File: config.mk
export PLATFORM = asap7
export DESIGN_NAME = seg7_scan_driver
export DESIGN_NICKNAME = d
export VERILOG_FILES = /design/src/rtl/seg7_pkg.sv /design/src/rtl/seg7_hex_decoder.sv /design/src/rtl/seg7_scan_driver.sv
export SDC_FILE = /design/constraint.sdc
export NUM_CORES = 1
export LEC_CHECK = 0
export ABC_AREA = 0
export ABC_CLOCK_PERIOD_IN_PS = 430
export BUFFER_PORTS_ARGS = -buffer_cell BUFx2_ASAP7_75t_R
export CAP_MARGIN = 20
export CORE_MARGIN = 1.5
export CORE_UTILIZATION = 54
export CORNER = WC
export DETAILED_ROUTE_END_ITERATION = 8
export PLACE_DENSITY = 0.78
export SYNTH_ARGS = -nofsm -noshare
export SYNTH_HDL_FRONTEND = slang
export SYNTH_SLANG_ARGS = --single-unit
File: constraint.sdc
# times in ps, capacitances in fF
create_clock -name clk -period 430 [get_ports clk]
set_input_delay 21.5 -clock clk [delete_from_list [all_inputs] [get_ports clk]]
set_output_delay 21.5 -clock clk [all_outputs]
set_load 2 [all_outputs]
File: src/rtl/seg7_pkg.sv
// Shared constants for the seven-segment scan driver:
// hex glyph table, segment bit positions and polarity helper.
package seg7_pkg;

  localparam int SEG_A = 0;
  localparam int SEG_B = 1;
  localparam int SEG_C = 2;
  localparam int SEG_D = 3;
  localparam int SEG_E = 4;
  localparam int SEG_F = 5;
  localparam int SEG_G = 6;

  // Active-high glyphs, bit order {g,f,e,d,c,b,a}
  localparam logic [6:0] HEX_SEG [16] = '{
    7'b0111111, 7'b0000110, 7'b1011011, 7'b1001111,
    7'b1100110, 7'b1101101, 7'b1111101, 7'b0000111,
    7'b1111111, 7'b1101111, 7'b1110111, 7'b1111100,
    7'b0111001, 7'b1011110, 7'b1111001, 7'b1110001
  };

  function automatic logic [6:0] seg_polarity(
    input logic [6:0] value,
    input bit         active_low
  );
    return active_low ? ~value : value;
  endfunction

endpackage

File: src/rtl/seg7_hex_decoder.sv
// Combinational 4-bit code to active-high
// seven-segment pattern.
module seg7_hex_decoder
  import seg7_pkg::*;
(
  input  logic [3:0] code,
  output logic [6:0] seg
);

  assign seg = HEX_SEG[code];

endmodule

File: src/rtl/seg7_scan_driver.sv
// Time-multiplexed N-digit seven-segment driver with
// frame-aligned updates and leading-zero blanking.
module seg7_scan_driver
  import seg7_pkg::*;
#(
  parameter int NUM_DIGITS     = 4,
  parameter int PRESCALE       = 50000,
  parameter bit SEG_ACTIVE_LOW = 1'b1,
  parameter bit AN_ACTIVE_LOW  = 1'b1
) (
  input  logic                    clk,
  input  logic                    rst_n,
  input  logic [4*NUM_DIGITS-1:0] digits_i,
  input  logic [NUM_DIGITS-1:0]   dp_i,
  input  logic                    load_i,
  input  logic                    blank_lz_i,
  output logic [6:0]              seg_o,
  output logic                    dp_o,
  output logic [NUM_DIGITS-1:0]   an_o,
  output logic                    frame_done_o
);

  localparam int PW =
    (PRESCALE > 1) ? $clog2(PRESCALE) : 1;
  localparam int IW =
    (NUM_DIGITS > 1) ? $clog2(NUM_DIGITS) : 1;

  localparam logic [PW-1:0] PC_LAST =
    PW'(PRESCALE - 1);
  localparam logic [IW-1:0] IDX_LAST =
    IW'(NUM_DIGITS - 1);

  localparam logic [6:0] SEG_OFF =
    {7{SEG_ACTIVE_LOW}};
  localparam logic [NUM_DIGITS-1:0] AN_OFF =
    {NUM_DIGITS{AN_ACTIVE_LOW}};

  logic [PW-1:0]           pc;
  logic [IW-1:0]           idx;
  logic                    tick;
  logic                    fb;

  logic [4*NUM_DIGITS-1:0] disp;
  logic [NUM_DIGITS-1:0]   disp_dp;
  logic [4*NUM_DIGITS-1:0] pend;
  logic [NUM_DIGITS-1:0]   pend_dp;
  logic                    pend_v;

  logic [NUM_DIGITS-1:0]   lz;
  logic [NUM_DIGITS-1:0]   an_hot;
  logic [3:0]              code;
  logic                    cur_dp;
  logic                    cur_lz;
  logic                    blank;
  logic [6:0]              raw_seg;
  logic [6:0]              lit_seg;

  assign tick = (pc == PC_LAST);
  assign fb   = tick && (idx == IDX_LAST);

  always_ff @(posedge clk) begin
    if (!rst_n) begin
      pc  <= '0;
      idx <= '0;
    end else begin
      pc <= tick ? '0 : pc + 1'b1;
      if (tick) begin
        idx <= (idx == IDX_LAST) ? '0 : idx + 1'b1;
      end
    end
  end

  // A load coinciding with the frame edge bypasses
  // the pending stage so it is never lost or delayed.
  always_ff @(posedge clk) begin
    if (!rst_n) begin
      disp    <= '0;
      disp_dp <= '0;
      pend    <= '0;
      pend_dp <= '0;
      pend_v  <= 1'b0;
    end else if (fb && load_i) begin
      disp    <= digits_i;
      disp_dp <= dp_i;
      pend_v  <= 1'b0;
    end else begin
      if (load_i) begin
        pend    <= digits_i;
        pend_dp <= dp_i;
        pend_v  <= 1'b1;
      end
      if (fb && pend_v) begin
        disp    <= pend;
        disp_dp <= pend_dp;
        pend_v  <= 1'b0;
      end
    end
  end

  // lz[k]: display digits NUM_DIGITS-1 down to k all zero
  always_comb begin
    lz = '0;
    lz[NUM_DIGITS-1] =
      (disp[4*NUM_DIGITS-1 -: 4] == 4'd0);
    for (int k = NUM_DIGITS - 2; k >= 0; k--) begin
      lz[k] = lz[k+1] && (disp[4*k +: 4] == 4'd0);
    end
  end

  always_comb begin
    code   = '0;
    cur_dp = 1'b0;
    cur_lz = 1'b0;
    an_hot = '0;
    for (int k = 0; k < NUM_DIGITS; k++) begin
      if (idx == IW'(k)) begin
        code      = disp[4*k +: 4];
        cur_dp    = disp_dp[k];
        cur_lz    = lz[k];
        an_hot[k] = 1'b1;
      end
    end
  end

  assign blank =
    blank_lz_i && (idx != '0) && cur_lz;

  seg7_hex_decoder u_dec (
    .code (code),
    .seg  (raw_seg)
  );

  assign lit_seg = blank ? 7'b0 : raw_seg;

  always_ff @(posedge clk) begin
    if (!rst_n) begin
      seg_o        <= SEG_OFF;
      dp_o         <= SEG_ACTIVE_LOW;
      an_o         <= AN_OFF;
      frame_done_o <= 1'b0;
    end else begin
      seg_o <= seg_polarity(lit_seg, SEG_ACTIVE_LOW);
      dp_o  <= cur_dp ^ SEG_ACTIVE_LOW;
      an_o  <= an_hot ^ AN_OFF;
      frame_done_o <= fb;
    end
  end

endmodule

Word-level counts from Yosys, hierarchy flattened
Memory sizes are Yosys's and may differ from the RTL's. Cells that the tools add are included.

Register bits after elaboration: 72. Memory bits (read-only): 112. Input port bits: 24. Output and inout bits: 13. Word-level logic and storage cells: 67. Memories kept: 1.

$add $sub $neg: 2. $lt $le $gt $ge: 1. Equal/unequal tests: 4. Muxes and demuxes: 24. Bitwise gates (word level): 6. Reduce and logical (&&, ||, !) cells: 18.

Memory list: (name not given) (words 16, bits a word 7, read ports 1, clocked after memory_dff 0, wr ports 0, line seg7_hex_decoder.sv:10) `assign seg = HEX_SEG[code];`.

Operators with widths (count): 2-to-1 mux 16 bit (2); 2-to-1 mux 4 bit (6); 2-to-1 mux 7 bit (3); adder 16 x 1 -> 16 bit (second input constant) (1); == test 16 bit (second input constant) (1); zero test 4 bit (4); 2-to-1 mux 1 bit (12); logical AND 1 bit (8); NOT 7 bit (1); >= comparator 5 bit (second input constant) (1); NOT 4 -> 5 bit (1); == test 2 bit (second input constant) (2); NOT 4 bit (1); nonzero test 2 bit (2); NOT 1 bit (3); OR reduction 3 bit (1); adder 2 x 1 -> 2 bit (second input constant) (1); == test 2 x 1 -> 1 bit (second input constant) (1); zero test 2 bit (1); 2-to-1 mux 2 bit (1); AND reduction 2 bit (1); OR reduction 2 bit (1).

Logic depth before layout (Yosys ltp)
Gate-level depths: netlist (run 1).

Word-level depth: 11. Gate-level depth with buffers: 8.

By module
From an unflattened synthesis (run 1), not the netlist that was laid out.

Cells, all modules: 451. Area, all modules: 61.251 µm².

Modules (own cells, without submodules): seg7_scan_driver (instances 1, cells each 417, area each 57.533 µm², sequential area each 20.995 µm²); seg7_hex_decoder (instances 1, cells each 34, area each 3.718 µm², sequential area each 0.000 µm²).

Worst setup path before layout (run 1)
OpenSTA, ideal clock, no wires.

Kind: flip-flop to flip-flop. Start: register pc[0]. End: register disp[10]. Setup time: 27.3 ps. Arrival: 406.4 ps. Data required time: 402.7 ps. Slack: -3.7 ps. Cell stages (with the launch flop): 9. Period minus slack after synthesis: 433.7 ps. Path through: DFFHQNx1 > OR4x1 > BUFx6f > NOR3x1 > AND4x1 > BUFx2 > OR2x2 > AO32x1 > BUFx3.

Cells in the longest elaborated chain, start to end: 4. Elaborated cells on any way between the ends: 6. Those cells by class: eq/ne (1); mux (1); reduce/logical (4).

Ends and longest elaborated chain: from (decl) (line seg7_scan_driver.sv:38) `logic [PW-1:0] pc;`; from (signal assigned) (line seg7_scan_driver.sv:66) `pc <= tick ? '0 : pc + 1'b1;`; == test 16 bit * (line seg7_scan_driver.sv:58) `assign tick = (pc == PC_LAST);`; logical AND 1 bit * (line seg7_scan_driver.sv:59) `assign fb = tick && (idx == IDX_LAST);`; logical AND 1 bit, on equally long branches (line seg7_scan_driver.sv:82, seg7_scan_driver.sv:92); 2-to-1 mux 16 bit or nonzero test 2 bit (tied branches); to (signal assigned) (line seg7_scan_driver.sv:83) `disp <= digits_i;`; to (signal assigned) (line seg7_scan_driver.sv:93) `disp <= pend;`; to (decl) (line seg7_scan_driver.sv:43) `logic [4*NUM_DIGITS-1:0] disp;`.

Every way passes the cells marked *; elsewhere a longest branch is shown, timed or not. A chain may end at the register's enable or synchronous reset.

Worst setup path after layout (run 1)
Start: register pc[0]. End: register disp[8].

The elaborated chain is that of the path after synthesis.

==> metrics.md, run 1 <==
| Metric | Value |
|---|---|
| Die height | `13.2 um` |
| Top Family by Delay on Critical Path | `simple AND/OR/NAND/NOR gates` |
| Htree depth | `3` |
| Clock buffer depth | `2` |
| RR Endpoint | `disp[8]$_SDFFE_PN0P_` |
| Outcome | `completed` |
| Number of core rows | `37` |
| Fin util | `62.1%` |
| Yosys reg bits | `72` |
| Max-Slew Margin vs Limit | `55.0%` |
| Final wirelength | `974 um` |
| Worst r2r path cells | `6` |
| Layout area overhead | `11.6%` |
| Clock latency on the worst-skew pair | `102 ps` |
| PortBufs | `36` |
| Overall Global Routing Usage | `6.48%` |
| Stages on worst setup path | `6` |
| Crit path cell chain | `OR4x2 -> NOR3x1 -> AND4x1 -> BUFx6f -> OR2x2 -> AO32x1` |
| Routed len/inst | `1.71 um` |
| Fillers | `545` |
| Ant diodes | `0` |
| Starting Density | `55.6%` |
| Count of final setup violators | `0` |
| Syn. warnings | `1` |
| Post-synthesis net count | `467` |
| CP max FO | `20` |
| Avg Cell Area, Syn | `0.128 um^2` |
| R2r setup slk | `13 ps` |
| Detail Route Antenna Nets | `0` |
| Vias in the first global route | `3546` |
| Synth Cell Area | `56.7 um^2` |
| # nets final | `515` |
| Clock Skew | `10.3 ps` |
| Initial DRC Count | `140` |
| Slowest cell on the critical path | `DFFHQNx1` |
| Hold path depth | `4` |
| Die X | `13.2 um` |
| Detailed-route via count | `3831` |
| Max Cap Viol | `0` |
| First-pass GRT wire length | `1550 um` |
| Setup CP Type | `flop to flop` |
| Total power | `305 uW` |
| Core area | `102 um^2` |
| # clock sinks | `72` |
| DIE AREA | `175 um^2` |
| Minimum clock period | `417 ps` |
| Fin. Hold Viols | `0` |
| Io pins | `37` |
| RD Place Congestion | `0.547` |
| Clk pin slew, worst setup/hold paths | `62 ps` |
| Leak pwr | `0.798 uW` |
| TritonCTS clock tree | `built` |
| Slew @ Worst Pin | `144 ps` |
| Largest net degree at the start of global routing | `36` |
| Seq/Total Area, Yosys | `37.0%` |
| Vias/cell | `6.72` |
| VDD IR-drop max | `2270 uV` |
| Slew Viols, Final | `0` |
| Worst EP required | `507 ps` |
| Netlist cell types | `32` |
| Hpwl dp | `632 um` |
| Cells after Synth | `443` |
| Share of layout cells above drive strength 1 | `47.6%` |
| Setup crit start kind | `flop` |
| Drt first pass iters | `4` |
| Gr ovfl total | `0` |
| # DRC | `0` |
| Critical path capture point type | `flop` |
| Fin crit share | `97.0%` |
| CP Launch Point | `pc[0]$_SDFF_PP0_` |
| Worst Hold Class | `input pin to flop` |
| Pwr Density | `4830 nW/um^2` |
| CP Capture Point | `disp[8]$_SDFFE_PN0P_` |
| Root Driver | `BUFx2` |
| Buf/Inv on CP | `1` |
| CTS Buf Count | `9` |
| Reg-to-reg startpoint | `pc[0]$_SDFF_PP0_` |
| Max Clock Freq | `2400 MHz` |
| CP peak stage delay | `98 ps` |
| Crit path DAT | `494 ps` |
## kinds of logic (layout without fill, tap and decap cells)
family	count (synthesis)	after routing	synth area share (%)
flops	72	72	37.0
buf+inv	129	181	15.0
simple gates	133	134	21.9
compound gates	103	103	24.4
fa+ha+maj	1	1	0.231
xor+xnor	5	5	1.41
## synth_stat cells
cell	n	area [um^2]
AO221x1	3	0.437
AO21x1	7	0.612
AO211x2	11	2.57
BUFx3	24	2.10
OA21x2	1	0.102
AO32x1	20	2.33
AND2x2	18	1.57
AOI211x1	9	1.57
AOI21x1	2	0.233
XNOR2x2	3	0.481
AOI22x1	1	0.146
INVx2	1	0.0583
OR4x1	6	0.612
NOR3x1	1	0.160
BUFx2	37	2.70
DFFHQNx1	72	21.0
OR2x2	25	2.19
MAJx2	1	0.131
NAND2x1	37	3.24
NOR2x1	4	0.350
AND4x1	7	0.714
OR3x1	11	0.962
AND5x2	2	0.583
INVx1	60	2.62
OA211x2	46	5.37
AND5x1	3	0.350
BUFx6f	7	1.02
OAI21x1	2	0.233
XOR2x2	2	0.321
AO31x2	1	0.233
AND3x1	18	1.57
AND4x2	1	0.117
## how the worst min path moves through the flow
stage / startpoint / end / slack (ps)
2_1_floorplan: rst_n / idx[1]$_SDFFE_PN0P_ / 59
3_3_place_gp: digits_i[12] / pend[12]$_SDFFE_PN0P_ / 79
3_5_place_dp: digits_i[13] / pend[13]$_SDFFE_PN0P_ / 79
4_1_cts: rst_n / disp[13]$_SDFFE_PN0P_ / 3
5_1_grt: digits_i[10] / pend[10]$_SDFFE_PN0P_ / 1
6_report: digits_i[10] / pend[10]$_SDFFE_PN0P_ / 13
## placed cells by master, fill, tap and decap left out, types with 2 or more instances in the layout
cell type / netlist / routed
NAND2x1: 37 / 36
AO221x1: 3 / 3
OR4x1: 6 / 5
OA211x2: 46 / 46
BUFx6f: 7 / 5
AND2x2: 18 / 18
BUFx10: 0 / 2
AOI21x1: 2 / 2
INVx1: 60 / 60
AOI211x1: 9 / 9
AND4x1: 7 / 7
BUFx2: 37 / 107
XNOR2x2: 3 / 3
OR2x2: 25 / 25
AO21x1: 7 / 7
AO32x1: 20 / 20
XOR2x2: 2 / 2
AND3x1: 18 / 18
NOR2x1: 4 / 3
INVx3: 0 / 2
AO211x2: 11 / 11
OAI21x1: 2 / 2
DFFHQNx1: 72 / 72
AND5x2: 2 / 3
OR3x1: 11 / 11
AND5x1: 3 / 3
## area by class of cell
type	count	area (um^2)	area share (%)
Clock buffer	12	1.50	2.37
Clock inverter	4	0.365	0.576
Inverter	61	2.68	4.24
Multi-Input combinational cell	243	27.6	43.6
Sequential cell	72	21.0	33.2
Tap cell	74	2.16	3.41
Timing Repair Buffer	104	7.96	12.6
## registers in the layout, indices dropped and copies added, names as in the netlist, 2 cells and up
signal and count:
disp 16, an_o 4, seg_o 7, idx 2, disp_dp 4, pend 16
pc 16, pend_dp 4
## worst reg2reg max path: stages, from the launching register on
cell	delay (ps)
DFFHQNx1	98
OR4x2	93
NOR3x1	34
AND4x1	55
BUFx6f	41
OR2x2	40
AO32x1	34
## stage by stage
step | setup WS, ps | hold slack (ps) | TNS [ps] | std cells | area, um^2
after floorplan | -3.71 | 59.2 | -73.4 | 443 | 56.7
after global placement | 11.1 | 79.2 | 0 | 507 | 57.6
after detailed placement | 5.84 | 79.2 | 0 | 507 | 57.6
after CTS | 2.97 | 2.53 | 0 | 563 | 62.4
after global routing | -0.333 | 1.25 | -0.401 | 570 | 63.3
final | 12.8 | 13.1 | 0 | 570 | 63.3
## timing repair
item | in CTS | in global routing
resized for setup | 1 | 4
setup endpoints to repair | 15 | 22
setup buffers | 0 | 5
cloned | 0 | 1
hold endpoints to repair | 40 | 4
hold buffers | 40 | 1
pin swaps | 1 | 3
## routing by layer
| layer | vias up | global-route usage [%] | routed length [um] |
|---|---|---|---|
| M1 | 1594 | - | - |
| M2 | 2013 | 15.1 | 405 |
| M3 | 199 | 12.0 | 457 |
| M4 | 25 | 2.41 | 84 |
| M5 | 0 | 2.20 | 27 |
| M6 | 0 | 0 | 0 |
| M7 | - | 0 | 0 |
## power by group
| group | switching (uW) | leakage, uW | internal, uW |
|---|---|---|---|
| combinational | 12.7 | 0.568 | 17.1 |
| sequential | 2.75 | 0.197 | 159 |
| clock | 58.9 | 0.0329 | 54.4 |
(Power assumes the default switching activity.)
==> inputs of run 2 (changes only) <==
--- a/config.mk
+++ b/config.mk
@@ -9,6 +9,7 @@
 export ABC_CLOCK_PERIOD_IN_PS = 430
 export BUFFER_PORTS_ARGS = -buffer_cell BUFx2_ASAP7_75t_R
 export CAP_MARGIN = 20
+export CORE_ASPECT_RATIO = 1.5
 export CORE_MARGIN = 1.5
 export CORE_UTILIZATION = 54
 export CORNER = WC
==> metrics.md, run 2 (same netlist as run 1, synthesis figures left out) <==
| Metric | Value |
|---|---|
| Clock Skew | `6.46 ps (was 10.3 ps)` |
| Seq pwr share | `52.7% (was 52.9%)` |
| CTS Buf Count | `9 (unchanged)` |
| Worst Hold Class | `input pin to flop (unchanged)` |
| Clock network power share | `37.8% (was 37.1%)` |
| Count of final setup violators | `0 (unchanged)` |
| Vias/cell | `6.53 (was 6.72)` |
| Leak pwr | `0.780 uW (was 0.798 uW)` |
| Largest registers | `disp: 16 flops, pc: 16 flops, pend: 16 flops (unchanged)` |
| Worst r2r path cells | `6 (unchanged)` |
| Setup total negative slack | `0 ps (unchanged)` |
| PortBufs | `36 (unchanged)` |
| # DRC | `0 (unchanged)` |
| Most frequent cells in the layout | `92 x BUFx2, 72 x DFFHQNx1, 60 x INVx1 (was 107 x BUFx2, 72 x DFFHQNx1, 60 x INVx1)` |
| Setup crit start kind | `flop (unchanged)` |
| VDD IR-drop max | `1400 uV (was 2270 uV)` |
| First-pass GRT wire length | `1530 um (was 1550 um)` |
| Starting Density | `54.9% (was 55.6%)` |
| Setup CP Type | `flop to flop (unchanged)` |
| Final Non-Filler Cells | `580 (was 570)` |
| DIE AREA | `177 um^2 (was 175 um^2)` |
| RD Place Congestion | `0.563 (was 0.547)` |
| Combinational Power Share | `9.4% (was 9.9%)` |
| Minimum clock period | `422 ps (was 417 ps)` |
| Slew @ Worst Pin | `135 ps (was 144 ps)` |
| Fin crit share | `98.2% (was 97.0%)` |
| Slowest cell on the critical path | `DFFHQNx1 (unchanged)` |
| Share of layout cells above drive strength 1 | `46.3% (was 47.6%)` |
| Hpwl dp | `697 um (was 632 um)` |
| M4 Wirelength | `58 um (was 84 um)` |
| Clk pin slew, worst setup/hold paths | `36 ps (was 62 ps)` |
| Overall Global Routing Usage | `6.63% (was 6.48%)` |
| # clock sinks | `72 (unchanged)` |
| Pwr Density | `4910 nW/um^2 (was 4830 nW/um^2)` |
| Placed Cells incl. Taps | `524 (was 507)` |
| Worst EP required | `502 ps (was 507 ps)` |
| CP peak stage delay | `88 ps (was 98 ps)` |
| DRT M2 WL | `333 um (was 405 um)` |
| RSZ-0062 raised after global routing | `no` |
| Top cell by count, worst path | `OR4x1` |
| Hold path depth | `3 (was 4)` |
| Ant diodes | `0 (unchanged)` |
| Max Cap Viol | `0 (unchanged)` |
| Routed len/inst | `1.67 um (was 1.71 um)` |
| Cell area after placement | `57.9 um^2 (was 57.6 um^2)` |
| Htree depth | `3 (unchanged)` |
| CP Launch Point | `pc[7]$_SDFF_PP0_ (was pc[0]$_SDFF_PP0_)` |
| Layout area overhead | `10.8% (was 11.6%)` |
| Max Clock Freq | `2370 MHz (was 2400 MHz)` |
| Gr ovfl total | `0 (unchanged)` |
| Largest net degree at the start of global routing | `69 (was 36)` |
| Hold_sp | `rst_n (was digits_i[10])` |
| Switching share of power | `23.0% (was 24.4%)` |
| Outcome | `completed (unchanged)` |
| Die X | `11.4 um (was 13.2 um)` |
| TritonCTS clock tree | `built (unchanged)` |
| Io pins | `37 (unchanged)` |
| Final wirelength | `968 um (was 974 um)` |
| Initial DRC Count | `103 (was 140)` |
| Vias in the first global route | `3641 (was 3546)` |
| Max-Slew Margin vs Limit | `57.9% (was 55.0%)` |
| Sw power | `70.7 uW (was 74.4 uW)` |
| Drt first pass iters | `4 (unchanged)` |
| Reg-to-reg startpoint | `pc[7]$_SDFF_PP0_ (was pc[0]$_SDFF_PP0_)` |
| Clock latency on the worst-skew pair | `92 ps (was 102 ps)` |
| Total power | `308 uW (was 305 uW)` |
| Crit path DAT | `494 ps (about the same)` |
| Slew Viols, Final | `0 (unchanged)` |
| Core area | `103 um^2 (was 102 um^2)` |
| Most common cell after layout, fill and taps aside | `BUFx2 (unchanged)` |
| Fin. Hold Viols | `0 (unchanged)` |
| Detail Route Antenna Nets | `0 (unchanged)` |
| CP max FO | `3 (was 20)` |
| Detailed-route via count | `3785 (was 3831)` |
| Pint | `237 uW (was 230 uW)` |
| Root Driver | `BUFx4 (was BUFx2)` |
| Clock buffer depth | `2 (unchanged)` |
| Die height | `15.5 um (was 13.2 um)` |
| # nets final | `507 (was 515)` |
| Critical path capture point type | `flop (unchanged)` |
| M3 WL post-DR | `533 um (was 457 um)` |
| Number of core rows | `46 (was 37)` |
| Design area | `62.8 um^2 (was 63.3 um^2)` |
| Crit path cell chain | `BUFx2 -> OR4x1 -> OR3x1 -> OR4x1 -> XNOR2x2 -> AND2x2 (was OR4x2 -> NOR3x1 -> AND4x1 -> BUFx6f -> OR2x2 -> AO32x1)` |
-- run 2: cell count changes in the layout (fill, tap and decap cells not counted), sizes merged --
cell  previous run  this run
AND5             6         5
INV             65        63
BUF            116       111
-- run 2: what timing repair did --
action / 4_1_cts / 5_1_grt
setup endpoints to repair: 0 / 2
setup buffers: 0 / 0
hold buffers: 20 / 20
gates resized for setup: 0 / 1
endpoints found under the hold margin: 20 / 20
-- run 2: worst max-delay path, delay by kind of cell (launching register included) --
family | cells | cell delay, ps
XOR/XNOR | 1 | 47
flip-flops | 1 | 88
AND/OR/NAND/NOR | 4 | 225
buffers and inverters | 1 | 41
-- run 2: metal layers --
| metal | up-vias | track usage, % | share of wire, % |
|---|---|---|---|
| M1 | 1574 | - | - |
| M2 | 2037 | 12.3 | 34 |
| M5 | 0 | 3.02 | 4.3 |
| M6 | 0 | 0 | 0 |
| M3 | 137 | 14.6 | 55 |
| M7 | - | 0 | 0 |
| M4 | 37 | 2.05 | 6.0 |
-- run 2: path summary, 6_finish.rpt --
check                                            to  slack (ps)
worst min-delay path            seg_o[6]$_SDFF_PN1_           7
worst max-delay path              pc[15]$_SDFF_PP0_           8
worst max register to register    pc[15]$_SDFF_PP0_           8
worst min register to register  pend_v$_SDFFE_PP0P_          90
-- run 2: power by group through the flow --
stage	Sequential, uW	Combinational, uW	Clock (uW)
floorplan	168	21.9	0
global placement	168	23.9	0
detailed placement	168	24.1	0
CTS	162	26.6	118
global route	162	30.6	123
finish	162	29.1	117
-- run 2: layout make-up --
class | count | area (um^2)
fillers | 554 | 40.5
multi-input cells | 242 | 27.3
flip-flops and latches | 72 | 21.0
repair buffers | 97 | 7.23
inverters | 61 | 2.68
well taps | 92 | 2.68
clock buffers | 14 | 1.76
clock inverters | 2 | 0.190
-- run 2: stage by stage --
stage	worst slack (ps)	util [%]	hold slack [ps]
finish	7.53	60.8	7.35
global route	1.35	60.8	1.59
CTS	8.71	59.3	0.173
detailed placement	11.8	56.0	79.8
global placement	13.2	56.0	79.4
floorplan	-3.71	-	59.2
==> inputs of run 3 (changes only) <==
--- a/config.mk
+++ b/config.mk
@@ -5,7 +5,7 @@
 export SDC_FILE = /design/constraint.sdc
 export NUM_CORES = 1
 export LEC_CHECK = 0
-export ABC_AREA = 0
+export ABC_AREA = 1
 export ABC_CLOCK_PERIOD_IN_PS = 430
 export BUFFER_PORTS_ARGS = -buffer_cell BUFx2_ASAP7_75t_R
 export CAP_MARGIN = 20
==> metrics.md, run 3 <==
| Metric | Value |
|---|---|
| Clock Skew | `7.28 ps (was 6.46 ps)` |
| # DRC | `0 (unchanged)` |
| CTS Buf Count | `9 (unchanged)` |
| DRT M2 WL | `353 um (was 333 um)` |
| Top FF cell, synth | `DFFHQNx1 (unchanged)` |
| Top cell by count, worst path | `NOR2x2 (was OR4x1)` |
| Fin. Hold Viols | `0 (unchanged)` |
| Setup CP Type | `flop to flop (unchanged)` |
| Die X | `11.6 um (was 11.4 um)` |
| Worst EP required | `504 ps (was 502 ps)` |
| Post-synth top cells | `79 x INVx1, 72 x AOI21x1, 72 x DFFHQNx1, 32 x NAND2x1, 30 x OAI21x1 (was 72 x DFFHQNx1, 60 x INVx1, 46 x OA211x2, 37 x BUFx2, 37 x NAND2x1)` |
| Yosys reg bits | `72 (unchanged)` |
| Max Cap Viol | `0 (unchanged)` |
| Vias in the first global route | `3971 (was 3641)` |
| Avg Cell Area, Syn | `0.126 um^2 (was 0.128 um^2)` |
| Io pins | `37 (unchanged)` |
| Most frequent cells in the layout | `88 x BUFx2, 76 x INVx1, 72 x AOI21x1, 72 x DFFHQNx1, 32 x NAND2x1 (was 92 x BUFx2, 72 x DFFHQNx1, 60 x INVx1)` |
| Routed len/inst | `1.53 um (was 1.67 um)` |
| Minimum clock period | `421 ps (was 422 ps)` |
| Final wirelength | `1010 um (was 968 um)` |
| Hold Slack | `12.5 ps (was 7.35 ps)` |
| CP max FO | `10 (was 3)` |
| Top cell type's share of synthesized area | `35.0% (was 37.0%)` |
| Ranking of synthesized cells by area | `DFFHQNx1 35%, AOI21x1 14%, OAI21x1 5.8% (was DFFHQNx1 37%, OA211x2 9.5%, NAND2x1 5.7%)` |
| Worst Hold Class | `input pin to flop (unchanged)` |
| RSZ-0062 raised after global routing | `yes (was no)` |
| Pre-CTS WS | `8.40 ps (was 11.8 ps)` |
| First-pass GRT wire length | `1680 um (was 1530 um)` |
| Post-synthesis net count | `501 (was 467)` |
| Number of core rows | `47 (was 46)` |
| Count leader, synth | `INVx1 (was DFFHQNx1)` |
| Die height | `15.9 um (was 15.5 um)` |
| Crit path DAT | `495 ps (was 494 ps)` |
| Critical path capture point type | `flop (unchanged)` |
| Root Driver | `BUFx4 (unchanged)` |
| M4 Wirelength | `55 um (was 58 um)` |
| Most common cell after layout, fill and taps aside | `BUFx2 (unchanged)` |
| DIE AREA | `184 um^2 (was 177 um^2)` |
| Ant diodes | `0 (unchanged)` |
| Final Non-Filler Cells | `663 (was 580)` |
| Drt first pass iters | `3 (was 4)` |
| Core area | `109 um^2 (was 103 um^2)` |
| Count of final setup violators | `0 (unchanged)` |
| VDD IR-drop max | `1980 uV (was 1400 uV)` |
| Clock buffer depth | `2 (unchanged)` |
| Largest net degree at the start of global routing | `41 (was 69)` |
| Slowest cell on the critical path | `DFFHQNx1 (unchanged)` |
| TritonCTS clock tree | `built (unchanged)` |
| Layout area overhead | `18.4% (was 10.8%)` |
| Max-Slew Margin vs Limit | `40.3% (was 57.9%)` |
| Htree depth | `3 (unchanged)` |
| Overall Global Routing Usage | `6.81% (was 6.63%)` |
| Pwr Density | `4530 nW/um^2 (was 4910 nW/um^2)` |
| Cell area after placement | `66.2 um^2 (was 57.9 um^2)` |
| Synth Cell Area | `59.9 um^2 (was 56.7 um^2)` |
| Largest registers | `disp: 16 flops, pc: 16 flops, pend: 16 flops (unchanged)` |
| Netlist cell types | `33 (was 32)` |
| Cell taking the most area after synthesis | `DFFHQNx1 (unchanged)` |
| Cells after Synth | `477 (was 443)` |
| Post-route setup slack | `9.17 ps (was 7.53 ps)` |
| Initial DRC Count | `63 (was 103)` |
| Detail Route Antenna Nets | `0 (unchanged)` |
| Crit path cell chain | `NOR2x2 -> NAND3x2 -> NOR2x2 -> INVx1 -> NOR3x1 -> NOR2x2 -> BUFx10 -> AOI21x1 -> OA21x2 (was BUFx2 -> OR4x1 -> OR3x1 -> OR4x1 -> XNOR2x2 -> AND2x2)` |
| Placed Cells incl. Taps | `616 (was 524)` |
| Async set-reset flop share out of synthesis | `0% (unchanged)` |
| Design area | `70.9 um^2 (was 62.8 um^2)` |
| Clk pin slew, worst setup/hold paths | `37 ps (was 36 ps)` |
| # clock sinks | `72 (unchanged)` |
| Setup crit start kind | `flop (unchanged)` |
| Syn. warnings | `1 (unchanged)` |
| Footprint of the multi-input gates | `32.7 um^2 (was 27.3 um^2)` |
| Vias/cell | `5.94 (was 6.53)` |
| Clock latency on the worst-skew pair | `93 ps (was 92 ps)` |
| Slew @ Worst Pin | `191 ps (was 135 ps)` |
| Setup total negative slack | `0 ps (unchanged)` |
| Hpwl dp | `760 um (was 697 um)` |
| CP peak stage delay | `100 ps (was 88 ps)` |
| Seq/Total Area, Yosys | `35.0% (was 37.0%)` |
| Max Clock Freq | `2380 MHz (was 2370 MHz)` |
| Fin crit share | `97.9% (was 98.2%)` |
| Sequential cell area | `21.0 um^2 (unchanged)` |
| Outcome | `completed (unchanged)` |
| Starting Density | `55.0% (was 54.9%)` |
| # nets final | `588 (was 507)` |
| Gr ovfl total | `0 (unchanged)` |
| Slew Viols, Final | `0 (unchanged)` |
| RD Place Congestion | `0.523 (was 0.563)` |
| M3 WL post-DR | `555 um (was 533 um)` |
| PortBufs | `36 (unchanged)` |
| Detailed-route via count | `3938 (was 3785)` |
| Fillers | `583 (was 554)` |
| Share of layout cells above drive strength 1 | `35.7% (was 46.3%)` |
| Leak pwr | `0.885 uW (was 0.780 uW)` |
## run 3: cells by family after synthesis
| family | after synthesis | synth area share, % |
|---|---|---|
| compound gates | 137 | 26.1 |
| xor+xnor | 3 | 0.803 |
| buf+inv | 114 | 10.5 |
| flops | 72 | 35.0 |
| simple gates | 151 | 27.6 |
## run 3: path summary, 6_finish.rpt
check             cells after the start  slack, ps               endpoint                    start
setup / recovery                      9          9  pend[13]$_SDFFE_PN0P_         pc[0]$_SDFF_PP0_
hold reg to reg                       1         95        dp_o$_SDFF_PN1_  disp_dp[3]$_SDFFE_PN0P_
setup reg to reg                      9          9  pend[13]$_SDFFE_PN0P_         pc[0]$_SDFF_PP0_
hold / removal                        5         13   pend[6]$_SDFFE_PN0P_              digits_i[6]
## run 3: what timing repair did
item                                    4_1_cts  5_1_grt
setup buffers                                 0        5
endpoints found under the setup margin        0       45
hold buffers                                 23        0
gates resized for setup                       0       15
endpoints found under the hold margin        25        0
## run 3: per-layer routing
layer	vias up	part of all wire (%)	track usage, %
M5	0	4.8	3.07
M2	2076	35	12.6
M3	122	55	15.2
M4	41	5.4	2.07
M1	1699	-	-
M6	0	0	0
M7	-	0	0
## run 3: cell type report
cell class                      instances  share of cell area [%]
Tap cell                               94                    3.86
Inverter                               87                    5.75
Clock inverter                          2                   0.247
Multi-Input combinational cell        291                    46.1
Sequential cell                        72                    29.6
Timing Repair Buffer                  103                    11.7
Clock buffer                           14                    2.75
## run 3: critical path, delay by kind of cell, from the launching register on
kind | cells | cell delay (ps)
compound gates | 2 | 56
flops | 1 | 100
buf+inv | 2 | 77
simple gates | 5 | 162
## run 3: through the flow
step	util, %	power, uW
final	65.1	321
after global routing	65.1	328
after CTS	64.3	321
after detailed placement	60.8	198
after global placement	60.8	197
after floorplan	-	192
## run 3: power breakdown
part	switching, uW	total [uW]	internal [uW]	leakage, uW
Clock	55.4	125	69.8	0.0389
Sequential	3.09	162	159	0.197
Combinational	18.5	33.7	14.6	0.649
